[src/rtl/inst_fetch_queue.sv]
// Instruction fetch front end: issues sequential word fetches under a credit limit,
// buffers returned words with their PCs, and flushes on PC redirect.
module inst_fetch_queue #(
  parameter logic [31:0] RESET_PC = 32'h0000_0000,
  parameter int          DEPTH    = 4
) (
  input  logic        clk,
  input  logic        rst,
  output logic        mem_req,
  output logic [31:0] mem_addr,
  input  logic        mem_gnt,
  input  logic        mem_rvalid,
  input  logic [31:0] mem_rdata,
  input  logic        redirect,
  input  logic [31:0] redirect_pc,
  output logic        inst_valid,
  output logic [31:0] inst,
  output logic [31:0] inst_pc,
  input  logic        inst_ready
);
  localparam int AW = $clog2(DEPTH);
  localparam int CW = AW + 1;
  localparam logic [CW:0] DEPTH_W = (CW+1)'(DEPTH);

  typedef struct packed {
    logic [31:0] inst;
    logic [31:0] pc;
  } entry_t;

  entry_t        q [DEPTH];
  logic [AW-1:0] rd_ptr, wr_ptr;
  logic [CW-1:0] count, outstanding, discard;
  logic [31:0]   fetch_pc, resp_pc, redir_pc;
  logic          issue, resp, push, pop, drop;
  logic          unused_redir_lsb;

  assign redir_pc         = {redirect_pc[31:2], 2'b00};
  assign unused_redir_lsb = ^redirect_pc[1:0];

  // Two credit limits: queue space for everything in flight, and the
  // response tracker's capacity for live plus to-be-dropped requests.
  assign mem_req = !rst
                && (({1'b0, count} + {1'b0, outstanding}) < DEPTH_W)
                && (({1'b0, outstanding} + {1'b0, discard}) < DEPTH_W);
  assign mem_addr = rst ? '0 : fetch_pc;
  assign issue    = mem_req && mem_gnt;

  assign drop = mem_rvalid && (discard != '0);
  assign resp = mem_rvalid && (discard == '0);
  assign push = resp && !redirect;

  assign inst_valid = !rst && (count != '0);
  assign pop        = inst_valid && inst_ready && !redirect;
  assign inst       = rst ? '0 : q[rd_ptr].inst;
  assign inst_pc    = rst ? '0 : q[rd_ptr].pc;

  always_ff @(posedge clk) begin
    if (rst) begin
      fetch_pc    <= RESET_PC;
      resp_pc     <= RESET_PC;
      count       <= '0;
      outstanding <= '0;
      discard     <= '0;
      rd_ptr      <= '0;
      wr_ptr      <= '0;
    end else if (redirect) begin
      // Everything in flight, including a grant this cycle, becomes stale.
      fetch_pc    <= redir_pc;
      resp_pc     <= redir_pc;
      count       <= '0;
      rd_ptr      <= '0;
      wr_ptr      <= '0;
      discard     <= discard + outstanding + CW'(issue) - CW'(mem_rvalid);
      outstanding <= '0;
    end else begin
      if (issue) fetch_pc <= fetch_pc + 32'd4;
      if (push) begin
        resp_pc <= resp_pc + 32'd4;
        wr_ptr  <= wr_ptr + AW'(1);
      end
      if (pop) rd_ptr <= rd_ptr + AW'(1);
      count       <= count + CW'(push) - CW'(pop);
      outstanding <= outstanding + CW'(issue) - CW'(resp);
      discard     <= discard - CW'(drop);
    end
  end

  always_ff @(posedge clk) begin
    if (push && !rst) q[wr_ptr] <= '{inst: mem_rdata, pc: resp_pc};
  end

endmodule

[config.mk]
export PLATFORM = ihp-sg13g2
export DESIGN_NAME = inst_fetch_queue
export DESIGN_NICKNAME = d
export VERILOG_FILES = /design/src/rtl/inst_fetch_queue.sv
export SDC_FILE = /design/constraint.sdc
export NUM_CORES = 1
export LEC_CHECK = 0
export BUFFER_PORTS_ARGS = -buffer_cell sg13g2_buf_2
export CAP_MARGIN = 20
export CORE_ASPECT_RATIO = 1.5
export CORE_MARGIN = 20
export CORE_UTILIZATION = 35
export DETAILED_ROUTE_END_ITERATION = 12
export SETUP_SLACK_MARGIN = 0.3
export SLEW_MARGIN = 20
export SYNTH_ARGS = -nofsm -noshare
export SYNTH_HDL_FRONTEND = slang
export SYNTH_SLANG_ARGS = --single-unit
[constraint.sdc]
create_clock -name clk -period 1.4 [get_ports clk]
set_input_delay 0.14 -clock clk [delete_from_list [all_inputs] [get_ports clk]]
set_output_delay 0.14 -clock clk [all_outputs]
set_load 0.1 [all_outputs]
[ihp-sg13g2_excerpts/config.mk]
# Some lines of ihp-sg13g2/config.mk
# The design's config.mk overrides what is set with ?=.
export DONT_USE_CELLS += \
sg13g2_lgcp_1 \
sg13g2_sighold \
sg13g2_slgcp_1 \
sg13g2_dfrbp_2
export CORE_MARGIN ?= 17.5
export PLACE_DENSITY ?= 0.65
export MIN_ROUTING_LAYER    ?= Metal2
export MAX_ROUTING_LAYER    ?= Metal5
[ihp-sg13g2_excerpts/tech.lef]
# Some lines of ihp-sg13g2/lef/sg13g2_tech.lef
LAYER Metal1
  TYPE ROUTING ;
  DIRECTION HORIZONTAL ;
  PITCH 0.42 ;
  WIDTH 0.16 ;
END Metal1
LAYER Metal2
  TYPE ROUTING ;
  DIRECTION VERTICAL ;
  PITCH 0.48 ;
  WIDTH 0.20 ;
END Metal2
LAYER Metal3
  TYPE ROUTING ;
  DIRECTION HORIZONTAL ;
  PITCH 0.42 ;
  WIDTH 0.20 ;
END Metal3
LAYER Metal4
  TYPE ROUTING ;
  DIRECTION VERTICAL ;
  PITCH 0.48 ;
  WIDTH 0.20 ;
END Metal4
LAYER Metal5
  TYPE ROUTING ;
  DIRECTION HORIZONTAL ;
  PITCH 0.42 ;
  WIDTH 0.20 ;
END Metal5
# Some lines of ihp-sg13g2/lef/sg13g2_stdcell.lef
SITE CoreSite
  CLASS CORE ;
  SIZE 0.48 BY 3.78 ;
END CoreSite
[ihp-sg13g2_excerpts/setRC.tcl]
# Some lines of ihp-sg13g2/setRC.tcl
# kohm/um and pF/um, for estimates until the routed wires are extracted.
set_layer_rc -layer Metal2 -resistance 2.53519E-03 -capacitance 1.69121E-04
set_layer_rc -layer Metal3 -resistance 1.54329E-03 -capacitance 1.82832E-04
set_layer_rc -layer Metal4 -resistance 6.31424E-04 -capacitance 1.66454E-04
set_layer_rc -layer Metal5 -resistance 6.84051E-04 -capacitance 8.57431E-05
set_wire_rc -signal -resistance 2.07259E-03 -capacitance 1.73072E-04
set_wire_rc -clock -resistance 2.48603E-03 -capacitance 1.44812E-04
[ihp-sg13g2_excerpts/cells.lib]
/* Excerpt of the cell library that the flow read, with its values unchanged. Cells: for some kinds
   of gate, the type with the most instances after synthesis of run 1. It also covers part of the
   worst setup path after synthesis of run 1. Delay tables are given for some arcs of that path, cut
   to the rows and columns near its slews and loads. Where several tables fit an arc's edges, the
   slowest sets its delay; tables that set no delay on this path are left out. The other tables are
   samples, cut to their first index points. Other cells, attributes and tables are omitted. */
/* ihp-sg13g2/lib/sg13g2_stdcell_typ_1p20V_25C.lib */
library (sg13g2_stdcell_typ_1p20V_25C) {
  delay_model : table_lookup;
  capacitive_load_unit (1,pf);
  leakage_power_unit : "1pW";
  time_unit : "1ns";
  voltage_unit : "1V";
  nom_temperature : 25;
  nom_voltage : 1.2;
  operating_conditions (sg13g2_stdcell_typ_1p20V_25C) {
    process : 1;
    temperature : 25;
    voltage : 1.2;
  }
  power_lut_template (POWER_7x7ds1) {
    variable_1 : input_transition_time;
    variable_2 : total_output_net_capacitance;
  }
  lu_table_template (TIMING_DELAY_7x7ds1) {
    variable_1 : input_net_transition;
    variable_2 : total_output_net_capacitance;
  }
  power_lut_template (passive_POWER_7x1ds1) {
    variable_1 : input_transition_time;
  }
  cell (sg13g2_and2_1) {
    area : 9.072;
    cell_leakage_power : 137.61;
    pin (X) {
      direction : "output";
      function : "(A*B)";
      max_capacitance : 0.3;
      timing () {
        related_pin : "B";
        timing_sense : positive_unate;
        timing_type : combinational;
        cell_fall (TIMING_DELAY_7x7ds1) {
          index_1 ("0.0186, 0.0966");
          index_2 ("0.0648, 0.108");
          values ( \
            "0.210706, 0.306659", \
            "0.247848, 0.344" \
          );
        }
      }
    }
    pin (A) {
      direction : "input";
      capacitance : 0.00254256;
    }
    pin (B) {
      direction : "input";
      capacitance : 0.00253612;
    }
  }
  cell (sg13g2_buf_1) {
    area : 7.2576;
    cell_leakage_power : 110.317;
    pin (X) {
      direction : "output";
      function : "A";
      max_capacitance : 0.3;
      timing () {
        related_pin : "A";
        timing_sense : positive_unate;
        timing_type : combinational;
        cell_rise (TIMING_DELAY_7x7ds1) {
          index_1 ("0.0186, 0.0966, 0.174, 0.3294");
          index_2 ("0.001, 0.0234, 0.039, 0.0648, 0.108");
          values ( \
            "0.0497009, 0.115315, 0.158891, 0.230819, 0.350969", \
            "0.0829743, 0.149228, 0.192875, 0.26469, 0.385024", \
            "0.103788, 0.170779, 0.214343, 0.286279, 0.406452", \
            "0.132908, 0.202704, 0.246186, 0.317797, 0.437829" \
          );
        }
      }
    }
    pin (A) {
      direction : "input";
      capacitance : 0.00226339;
    }
  }
  cell (sg13g2_dfrbpq_1) {
    area : 48.9888;
    cell_leakage_power : 510.516;
    pin (Q) {
      direction : "output";
      function : "IQ";
      max_capacitance : 0.3;
      timing () {
        related_pin : "CLK";
        timing_sense : non_unate;
        timing_type : rising_edge;
        cell_rise (TIMING_DELAY_7x7ds1) {
          index_1 ("0.0186, 0.0966");
          index_2 ("0.001, 0.0234");
          values ( \
            "0.156312, 0.221556", \
            "0.193883, 0.259702" \
          );
        }
      }
    }
    pin (CLK) {
      direction : "input";
      capacitance : 0.00276968;
      internal_power () {
        rise_power (passive_POWER_7x1ds1) {
          index_1 ("0.0186, 0.0966, 0.174");
          values ( \
            "0.0110468, 0.0106605, 0.0106869" \
          );
        }
      }
    }
    pin (D) {
      direction : "input";
      capacitance : 0.00141962;
    }
    pin (RESET_B) {
      direction : "input";
      capacitance : 0.00508666;
    }
    ff (IQ,IQN) {
      clear : "RESET_B'";
      clocked_on : "CLK";
      next_state : "D";
    }
  }
  cell (sg13g2_mux2_1) {
    area : 18.144;
    cell_leakage_power : 246.339;
    pin (X) {
      direction : "output";
      function : "(!S*A0)+(S*A1)";
      max_capacitance : 0.3;
      internal_power () {
        related_pin : "S";
        rise_power (POWER_7x7ds1) {
          index_1 ("0.0186, 0.0966");
          index_2 ("0.001, 0.0234");
          values ( \
            "0.00907677, 0.00945737", \
            "0.00898543, 0.00934673" \
          );
        }
      }
    }
    pin (A0) {
      direction : "input";
      capacitance : 0.00278055;
    }
    pin (A1) {
      direction : "input";
      capacitance : 0.00288461;
    }
    pin (S) {
      direction : "input";
      capacitance : 0.00505031;
    }
  }
  cell (sg13g2_mux4_1) {
    area : 38.1024;
    pin (X) {
      direction : "output";
      function : "(A0*(!S0*!S1))+(A1*(S0*!S1))+(A2*(!S0*S1))+(A3*(S0*S1))";
      max_capacitance : 0.3;
      timing () {
        related_pin : "S0";
        timing_sense : negative_unate;
        timing_type : combinational;
        when : "(A2 * !A3 * S1)";
        cell_fall (TIMING_DELAY_7x7ds1) {
          index_1 ("0.3294, 0.6408");
          index_2 ("0.001, 0.0234");
          values ( \
            "0.296848, 0.377372", \
            "0.352369, 0.433161" \
          );
        }
      }
    }
    pin (A0) {
      direction : "input";
      capacitance : 0.0027824;
    }
    pin (A1) {
      direction : "input";
      capacitance : 0.00275974;
    }
    pin (A2) {
      direction : "input";
      capacitance : 0.00278105;
    }
    pin (A3) {
      direction : "input";
      capacitance : 0.00284281;
    }
    pin (S0) {
      direction : "input";
      capacitance : 0.00824878;
    }
    pin (S1) {
      direction : "input";
      capacitance : 0.00501805;
    }
  }
}
**Cells and area after synthesis of run 1, for the excerpt's cell types**

Instances and area:

| library cell | number | area (um2) |
|---|---|---|
| dfrbpq_1 | 323 | 15823.4 |
| mux2_1 | 244 | 4427.1 |
| buf_1 | 86 | 624.2 |
| and2_1 | 77 | 698.5 |
| mux4_1 | 62 | 2362.3 |
| other types (31) | 462 | 4653.9 |
| all cells | 1254 | 28589.4 |

**Cell delays on the worst setup path before layout of run 1**

Ideal clock, no wire load.

- Path kind: register to output
- Clock arrival at the launching flip-flop: 0.0000 ns

Arc by arc:

| library cell | pins | transitions | input transition (ns) | fanout | output load (pF) | arc delay (ns) |
|---|---|---|---|---|---|---|
| dfrbpq_1 | CLK->Q | rise->rise | 0.0000 | 1 | 0.0023 | 0.1511 |
| buf_1 | A->X | rise->rise | 0.0221 | 8 | 0.0334 | 0.1448 |
| buf_1 | A->X | rise->rise | 0.1441 | 10 | 0.0983 | 0.3712 |
| mux4_1 | S0->X | rise->fall | 0.4061 | 1 | 0.0025 | 0.3159 |
| and2_1 | B->X | fall->fall | 0.0450 | 1 | 0.1000 | 0.3015 |

- Data arrival time: 1.2845 ns
- Data required time: 1.2600 ns
- Setup slack: -0.0245 ns

==> results of run 1 <==
[critical path, delay by kind of cell, from the launching register on]
family | cells | cell delay [ns]
AND/OR/NAND/NOR | 3 | 0.48
AO/OA/AOI/OAI | 2 | 0.26
buffers and inverters | 2 | 0.20
flip-flops | 1 | 0.19
XOR/XNOR | 1 | 0.14
[placed cells by master, fill, tap and decap left out, drive strengths merged, types with 2 or more instances in the layout]
master / count
nor2: 42
inv: 17
nand4: 23
nor4: 12
buf: 508
xor2: 32
dfrbpq: 323
and4: 14
nor3: 28
nor2b: 35
and2: 77
a21o: 7
o21ai: 50
and3: 10
xnor2: 22
a21oi: 63
tielo: 4
a22oi: 2
nand2: 26
mux2: 244
tiehi: 323
nand2b: 5
or2: 8
nand3: 24
mux4: 62
[how the worst min path moves through the flow]
stage	depth (start not counted)	slack [ns]	end	start
2_1_floorplan	2	0.26	q[1][15]	q[1][15]
3_3_place_gp	2	0.27	q[3][17]	q[3][17]
5_1_grt	2	0.01	q[2][44]	mem_rdata[12]
3_5_place_dp	2	0.28	q[3][15]	q[3][15]
6_report	2	0.07	q[1][34]	mem_rdata[2]
4_1_cts	2	0.02	q[3][61]	mem_rdata[29]
[layout make-up]
type                            count  area share [%]
Clock buffer                       58            6.21
Inverter                           17           0.218
Multi-Input combinational cell    789            28.7
Sequential cell                   323            37.4
Tie cell                          327            5.60
Timing Repair Buffer              450            21.9
[cell usage after synthesis (all sizes together)]
master and count:
nand4 23, tielo 1, mux4 62, mux2 244, or2 8, nand3b 1
xor2 32, nand3 24, nor2 42, a21oi 63, and2 77, nand2b 5
dfrbpq 323, and3 10, o21ai 50, buf 123, xnor2 22, a22oi 2
nor2b 35, a21o 7, nor4 12, tiehi 1, or3 1, and4 14
nor3 28, nand2 26, or4 1, inv 17
[power groups by stage]
| stage | Sequential (mW) | Combinational [mW] | Clock, mW |
|---|---|---|---|
| final | 15.3 | 7.92 | 8.89 |
| after CTS | 15.3 | 7.74 | 9.01 |
| after detailed placement | 15.4 | 7.24 | 0 |
| after global placement | 15.4 | 7.20 | 0 |
| after global routing | 15.5 | 8.30 | 9.34 |
| after floorplan | 15.2 | 4.55 | 0 |
[sequential cells by signal, summed over array words and instances, names as in the netlist, named ones only]
signal / cells
outstanding: 3
resp_pc: 30
wr_ptr: 2
rd_ptr: 2
count: 3
fetch_pc: 30
discard: 3
q: 248
[routing by layer]
layer	vias up	part of all wire, %	GRT usage, %	wire length, um
Metal1	5902	-	-	-
Metal2	5035	56	17.8	32700
Metal3	168	42	10.7	24500
Metal4	2	1.8	0.0433	1050
Metal5	-	0.0034	0	2
[what timing repair did]
action | CTS | global route
setup buffers | 66 | 23
hold endpoints to repair | 0 | 0
resized for setup | 292 | 86
pin swaps | 62 | 42
setup endpoints to repair | 391 | 407
[logic make-up after synthesis]
family | after synthesis
other | 2
AND/OR/NAND/NOR | 307
buffers and inverters | 140
AO/OA/AOI/OAI | 122
multiplexers | 306
XOR/XNOR | 54
flip-flops | 323
[metrics by stage]
step                area (um^2)  total power [mW]  setup TNS, ns
floorplan                 31900              19.7              0
global placement          35700              22.6        -0.0715
detailed placement        35700              22.7         -0.305
CTS                       41300              32.1       -0.00226
global route              42400              33.1          -2.37
finish                    42400              32.2              0
==> results.md, run 1 <==
- Status: finished, final reports clean
- Post-route ant nets: 0
- Synth top area share: 55.3%
- GRT overflow: 0
- # IOs: 168
- Post-route insts no fill: 1964
- Setup CP Type: flop to flop
- Initial core utilization: 35.7%
- CTS Hold Bufs: 0
- Max-cap violations: 0
- HP Class: input port to flop
- Largest family of logic cells by synthesized area: multiplexers
- Crit share post-route: 99.8%
- Via count: 11100
- Reg2Reg Depth: 8
- Pleak: 2800 nW
- Initial DRC count: 448
- CP Max Fanout: 7
- Synthesized instance count: 1254
- Total CTS buffers: 50
- Average routed wire per standard cell: 29.7 um
- Largest net degree at the start of global routing: 9
- Sequential area share after synthesis: 55.3%
- Combinational share of power: 24.6%
- Synth unique cells: 36
- Die height: 390 um
- Most used cell along the critical path: buf_2
- Final Util: 52.9%
- Diodes inserted: 0
- Multi-input combinational cell area: 12100 um^2
- Max incr delay on CP: 0.19 ns
- Worst hold slack: 0.0744 ns
- Final Hold Viols: 0
- DR vias/cell: 5.66
- Peak VDD IR: 9.42 mV
- Worst setup margin: 0.00348 ns
- Cells after DPL: 1817
- Gr usage total: 6.98%
- CTS tree: built
- Buffers on Ports: 161
- Reg2Reg Setup Slack: 0.003 ns
- Core Region: 80100 um^2
- Required @ worst endpoint: 1.55 ns
- Post-synthesis simple-gate area fraction: 10.2%
- Clk buf depth: 3
- Tapcells: 0
- Minimum clock period after layout: 1.40 ns
- Placement Setup Slack: -0.0430 ns
- Max Slew Vio Count: 0
- Nature of the critical path startpoint: flop
- Clock power frac: 27.6%
- R2r endpoint: fetch_pc[7]
- Antenna violations before repair: 0
- Clock Skew: 0.00565 ns
- Slew @ Worst Pin: 0.254 ns
- Setup violations, final: 0
- RSZ-0062 raised after global routing: true
- Mean Syn Cell Area: 22.8 um^2
- Number of global-route vias before repair: 12000
- Mux share of post-synthesis cell area: 23.7%
- Mapped Area: 28600 um^2
- Launching point of the worst reg2reg path: count[2]
- Area added between synthesis and finish: 48.2%
- Crit path from: count[2]
- CP Capture Type: flop
- Std-Cell Rows: 91
- Worst skew pair latency: 0.28 ns
- Die area: 107000 um^2
- XOR/XNOR share of the synthesized area: 2.74%
- Drc violations: 0
- Cell accounting for the most synthesized area: dfrbpq_1
- First-pass GRT wire length: 86.8 mm
- Crit path cell chain: nor4_2, buf_2, buf_2, nand3_1, a21oi_2, nand4_1, xor2_1, a21oi_1
- PwrDens: 759 nW/um^2
- Fillers: 4052
- Sw Share: 21.9%
- GP Congestion: 0.523
- Clock sinks: 323
- Pins over their fanout limit: 0
- H-Tree Depth: 3
- Storage cell area: 15800 um^2
- Slowest library cell on the worst path: dfrbpq_2
- Nets: 2028
- Chip width: 273 um
- Largest cells by area after synthesis: dfrbpq_1 (55%), mux2_1 (15%), mux4_1 (8.3%)
- Fraction of layout cells with a size suffix above 1: 27.7%
- Part of the power in registers: 47.7%
- CTS clock-pin slew for the worst setup and hold paths: 0.03 ns
- CP Capture Point: fetch_pc[7]
- FMAX: 0.716 GHz
- Detailed-router iteration count before antenna repair: 5
- Ys Warns: 1
- Drt total wl: 58.3 mm
- Compound-gate portion of the synthesized area: 3.99%
- Root Buffer Master: buf_16
- DPL Wire Length: 42.7 mm
- Data arrival, critical path: 1.55 ns
- Max transition margin: 89.9%
- Pint: 25.1 mW
- Net Sw Power: 7.05 mW
- Number of synthesized register bits: 323
Power figures use the tool's default switching activity.
==> run 2, diff against run 1 <==
RECOVER_POWER = 100   (was default)
==> results.md, run 2 (synthesis gave the netlist of run 1 again) <==
- # IOs: 168
- Failing checks: setup timing
- Pleak: 2820 nW
- Detailed-router iteration count before antenna repair: 5
- Worst setup margin: -0.00149 ns
- Clock Skew: 0.00618 ns
- Peak VDD IR: 12.2 mV
- Clk buf depth: 3
- GP Congestion: 0.523
- Top reg by flops: q
- Clock sinks: 323
- Final Hold Viols: 0
- Placed instance area: 35700 um^2
- Max reg flops: 248
- Post-route insts no fill: 1964
- Commonest non-fill, non-tap cell in the layout: tiehi
- CTS Hold Bufs: 0
- GRT overflow: 0
- Status: finished, violations left
- Std-Cell Rows: 91
- DPL Wire Length: 42.7 mm
- Post-route ant nets: 0
- RSZ-0062 raised after global routing: true
- Total CTS buffers: 50
- Nature of the critical path startpoint: flop
- Nets: 2028
- Regs by FF count: q: 248 flops, fetch_pc: 30 flops, resp_pc: 30 flops
- Fillers: 4141
- Initial core utilization: 35.7%
- CP Capture Type: flop
- Pins over their fanout limit: 0
- Routed Metal2 length: 32.8 mm
- Drt total wl: 58.3 mm
- Core Region: 80100 um^2
- Max-cap violations: 0
- Setup CP Type: flop to flop
- Top sig layer: Metal4
- CP Max Fanout: 7
- CTS clock-pin slew for the worst setup and hold paths: 0.03 ns
- Max transition margin: 83.0%
- Root Buffer Master: buf_16
- FMAX: 0.714 GHz
- Placement Setup Slack: -0.0430 ns
- Buffers on Ports: 161
- Crit share post-route: 100%
- PwrDens: 771 nW/um^2
- Most frequent cells in the layout: tiehi (323), dfrbpq_1 (311), mux2_1 (244)
- H-Tree Depth: 3
- Required @ worst endpoint: 1.55 ns
- Final Util: 51.9%
- Minimum clock period after layout: 1.40 ns
- Slew @ Worst Pin: 0.427 ns
- Data arrival, critical path: 1.55 ns
- Via count: 11100
- DR vias/cell: 5.65
- Area added between synthesis and finish: 45.4%
- Setup violations, final: 1
- Drc violations: 0
- Initial DRC count: 482
- Tapcells: 0
- Diodes inserted: 0
- Antenna violations before repair: 0
- Cells after DPL: 1817
- Die height: 390 um
- Worst skew pair latency: 0.28 ns
- Chip width: 273 um
- Max Slew Vio Count: 0
- Gr usage total: 6.98%
- Worst hold slack: 0.0734 ns
- Fraction of layout cells with a size suffix above 1: 25.9%
- CTS tree: built
- Number of global-route vias before repair: 12000
- Die area: 107000 um^2
- First-pass GRT wire length: 86.8 mm
- Average routed wire per standard cell: 29.7 um
- Final total power: 32.0 mW
- WL Metal4: 1.06 mm
- HP Class: input port to flop
- Metal3 wire len: 24.5 mm
- Largest net degree at the start of global routing: 9
- Final std cell area, no fill: 41600 um^2
- Setup TNS: -0.00149 ns
-- run 2: what timing repair did --
action	CTS	global route
resized for setup	292	86
setup endpoints to repair	391	407
pin swaps	62	42
setup buffers	66	23
-- run 2: path summary, 6_finish.rpt --
kind,end,slack (ns),cells past startpoint,startpoint
hold reg to reg,q[3][7],0.29,2,q[3][7]
hold / removal,q[1][34],0.07,2,mem_rdata[2]
setup / recovery,fetch_pc[7],-0.001,8,count[2]
setup reg to reg,fetch_pc[7],-0.001,8,count[2]
-- run 2: layout make-up --
cell class	count	area (um^2)	share of cell area, %
Sequential cell	323	15800	38.1
Multi-Input combinational cell	789	12100	29.2
Timing Repair Buffer	450	8500	20.4
Clock buffer	58	2630	6.33
Tie cell	327	2370	5.71
Inverter	17	92.5	0.223
-- run 2: per-layer routing --
layer	vias to the layer above	track usage, %
Metal1	5888	-
Metal2	5007	17.8
Metal3	195	10.7
Metal4	0	0.0433
Metal5	-	0
-- run 2: worst max-delay path: stages (launching register included) --
cell and delay (ns):
dfrbpq_2 0.19, nor4_2 0.17, buf_2 0.12, buf_2 0.08
nand3_1 0.14, a21oi_2 0.17, nand4_1 0.17, xor2_1 0.14
a21oi_1 0.09
-- run 2: power by group --
part | internal [mW] | switching [mW]
clock | 6.01 | 2.87
sequential | 14.7 | 0.599
combinational | 4.24 | 3.57
total | 25.0 | 7.03
==> run 3, diff against run 2 <==
clock period = 1.8 ns   (was 1.4 ns; I/O delays follow)
==> results.md, run 3 (synthesis gave the netlist of run 1 again) <==
- Top reg by flops: q
- Buffers on Ports: 161
- HP Class: input port to flop
- Regs by FF count: q: 248 flops, fetch_pc: 30 flops, resp_pc: 30 flops
- Hold path start: mem_rdata[0]
- Die area: 107000 um^2
- Slew @ Worst Pin: 0.439 ns
- Reg2Reg Depth: 8
- Hold endpoint: q[0][32]
- Post-route ant nets: 0
- Die height: 390 um
- Setup TNS: 0 ns
- Crit share post-route: 85.7%
- GP Congestion: 0.523
- Minimum clock period after layout: 1.54 ns
- Routed Metal2 length: 29.4 mm
- Commonest non-fill, non-tap cell in the layout: tiehi
- H-Tree Depth: 3
- Cells after DPL: 1756
- Fillers: 4485
- Diodes inserted: 0
- Nature of the critical path startpoint: flop
- Status: finished, final reports clean
- CTS clock-pin slew for the worst setup and hold paths: 0.03 ns
- Setup violations, final: 0
- PwrDens: 639 nW/um^2
- R2r endpoint: fetch_pc[31]
- Reg2Reg Setup Slack: 0.26 ns
- Via count: 10500
- Most frequent cells in the layout: tiehi (323), dfrbpq_1 (312), mux2_1 (244)
- Total CTS buffers: 50
- Root Buffer Master: buf_16
- Average routed wire per standard cell: 29.3 um
- Post-route insts no fill: 1847
- Clock Skew: 0.00442 ns
- Drc violations: 0
- Area added between synthesis and finish: 29.3%
- Largest net degree at the start of global routing: 9
- # IOs: 168
- WL Metal4: 561 um
- Max Slew Vio Count: 0
- Detailed-router iteration count before antenna repair: 4
- Max reg flops: 248
- Required @ worst endpoint: 1.95 ns
- Initial core utilization: 35.7%
- CP Capture Type: flop
- Data arrival, critical path: 1.69 ns
- Pleak: 2980 nW
- Clock sinks: 323
- Max transition margin: 82.5%
- Tapcells: 0
- Initial DRC count: 357
- Final std cell area, no fill: 37000 um^2
- Number of global-route vias before repair: 11400
- CTS Hold Bufs: 0
- Clk buf depth: 3
- Peak VDD IR: 8.23 mV
- Nets: 1911
- Metal3 wire len: 24.2 mm
- Chip width: 273 um
- DR vias/cell: 5.68
- First-pass GRT wire length: 82.8 mm
- Antenna violations before repair: 0
- CP Max Fanout: 6
- Pins over their fanout limit: 0
- CTS tree: built
- GRT overflow: 0
- RSZ-0062 raised after global routing: true
- Launching point of the worst reg2reg path: count[2]
- DPL Wire Length: 41.4 mm
- Std-Cell Rows: 91
- Drt total wl: 54.2 mm
- Core Region: 80100 um^2
- Fraction of layout cells with a size suffix above 1: 14.8%
- Final Hold Viols: 0
- Placed instance area: 34500 um^2
- Worst skew pair latency: 0.28 ns
- FMAX: 0.649 GHz
- Max-cap violations: 0
- Hold Path Depth: 2
- Gr usage total: 6.61%
- Setup CP Type: flop to flop
-- run 3: cell types whose count changed in the layout (fill, tap and decap cells not counted), sizes merged --
| cell | delta |
|---|---|
| buf | -117 |
-- run 3: final cells by class --
| cell class | count | area (um^2) | share of cell area [%] |
|---|---|---|---|
| inverters | 17 | 92.5 | 0.250 |
| tie cells | 327 | 2370 | 6.42 |
| repair buffers | 333 | 4350 | 11.8 |
| clock buffers | 58 | 2630 | 7.12 |
| flip-flops and latches | 323 | 15800 | 42.9 |
| multi-input cells | 789 | 11700 | 31.6 |
-- run 3: power by group --
group / switching (mW) / internal, mW
Clock: 2.22 / 4.68
Combinational: 2.49 / 2.27
Sequential: 0.489 / 11.5
-- run 3: metal layers --
| layer | GRT usage (%) | part of all wire [%] | up-vias |
|---|---|---|---|
| Metal4 | 0 | 1.0 | 0 |
| Metal5 | 0 | 0 | - |
| Metal1 | - | - | 5642 |
| Metal3 | 10.6 | 45 | 98 |
| Metal2 | 16.4 | 54 | 4750 |
-- run 3: repair_timing --
item	CTS	global route
pin swaps	9	17
setup endpoints to repair	82	216
hold endpoints to repair	0	0
resized for setup	38	81
setup buffers	12	21
-- run 3: how the worst max path moves through the flow --
stage | slack [ns] | start | end
after global routing | 0.12 | count[2] | fetch_pc[3]
after CTS | 0.27 | flop | inst[15]
after floorplan | 0.34 | flop | inst[0]
after global placement | 0.20 | rst | fetch_pc[24]
final | 0.26 | count[2] | fetch_pc[31]
after detailed placement | 0.17 | resp_pc[4] | resp_pc[25]
-- run 3: worst max-delay path: stages (launching register included) --
cell	delay, ns
dfrbpq_1	0.21
nor4_2	0.22
and2_1	0.14
nand4_1	0.10
buf_1	0.19
nor4_2	0.16
buf_1	0.16
and4_1	0.18
nor4_1	0.04
-- run 3: through the flow --
stage / setup slack [ns] / power (mW) / util, % / hold slack (ns)
finish: 0.258 / 23.6 / 46.2 / 0.119
detailed placement: 0.171 / 17.2 / 43.1 / 0.278
global route: 0.125 / 24.4 / 46.2 / 0.0586
global placement: 0.200 / 17.2 / 43.1 / 0.273
floorplan: 0.335 / 15.2 / - / 0.262
CTS: 0.273 / 24.2 / 46.7 / 0.0674
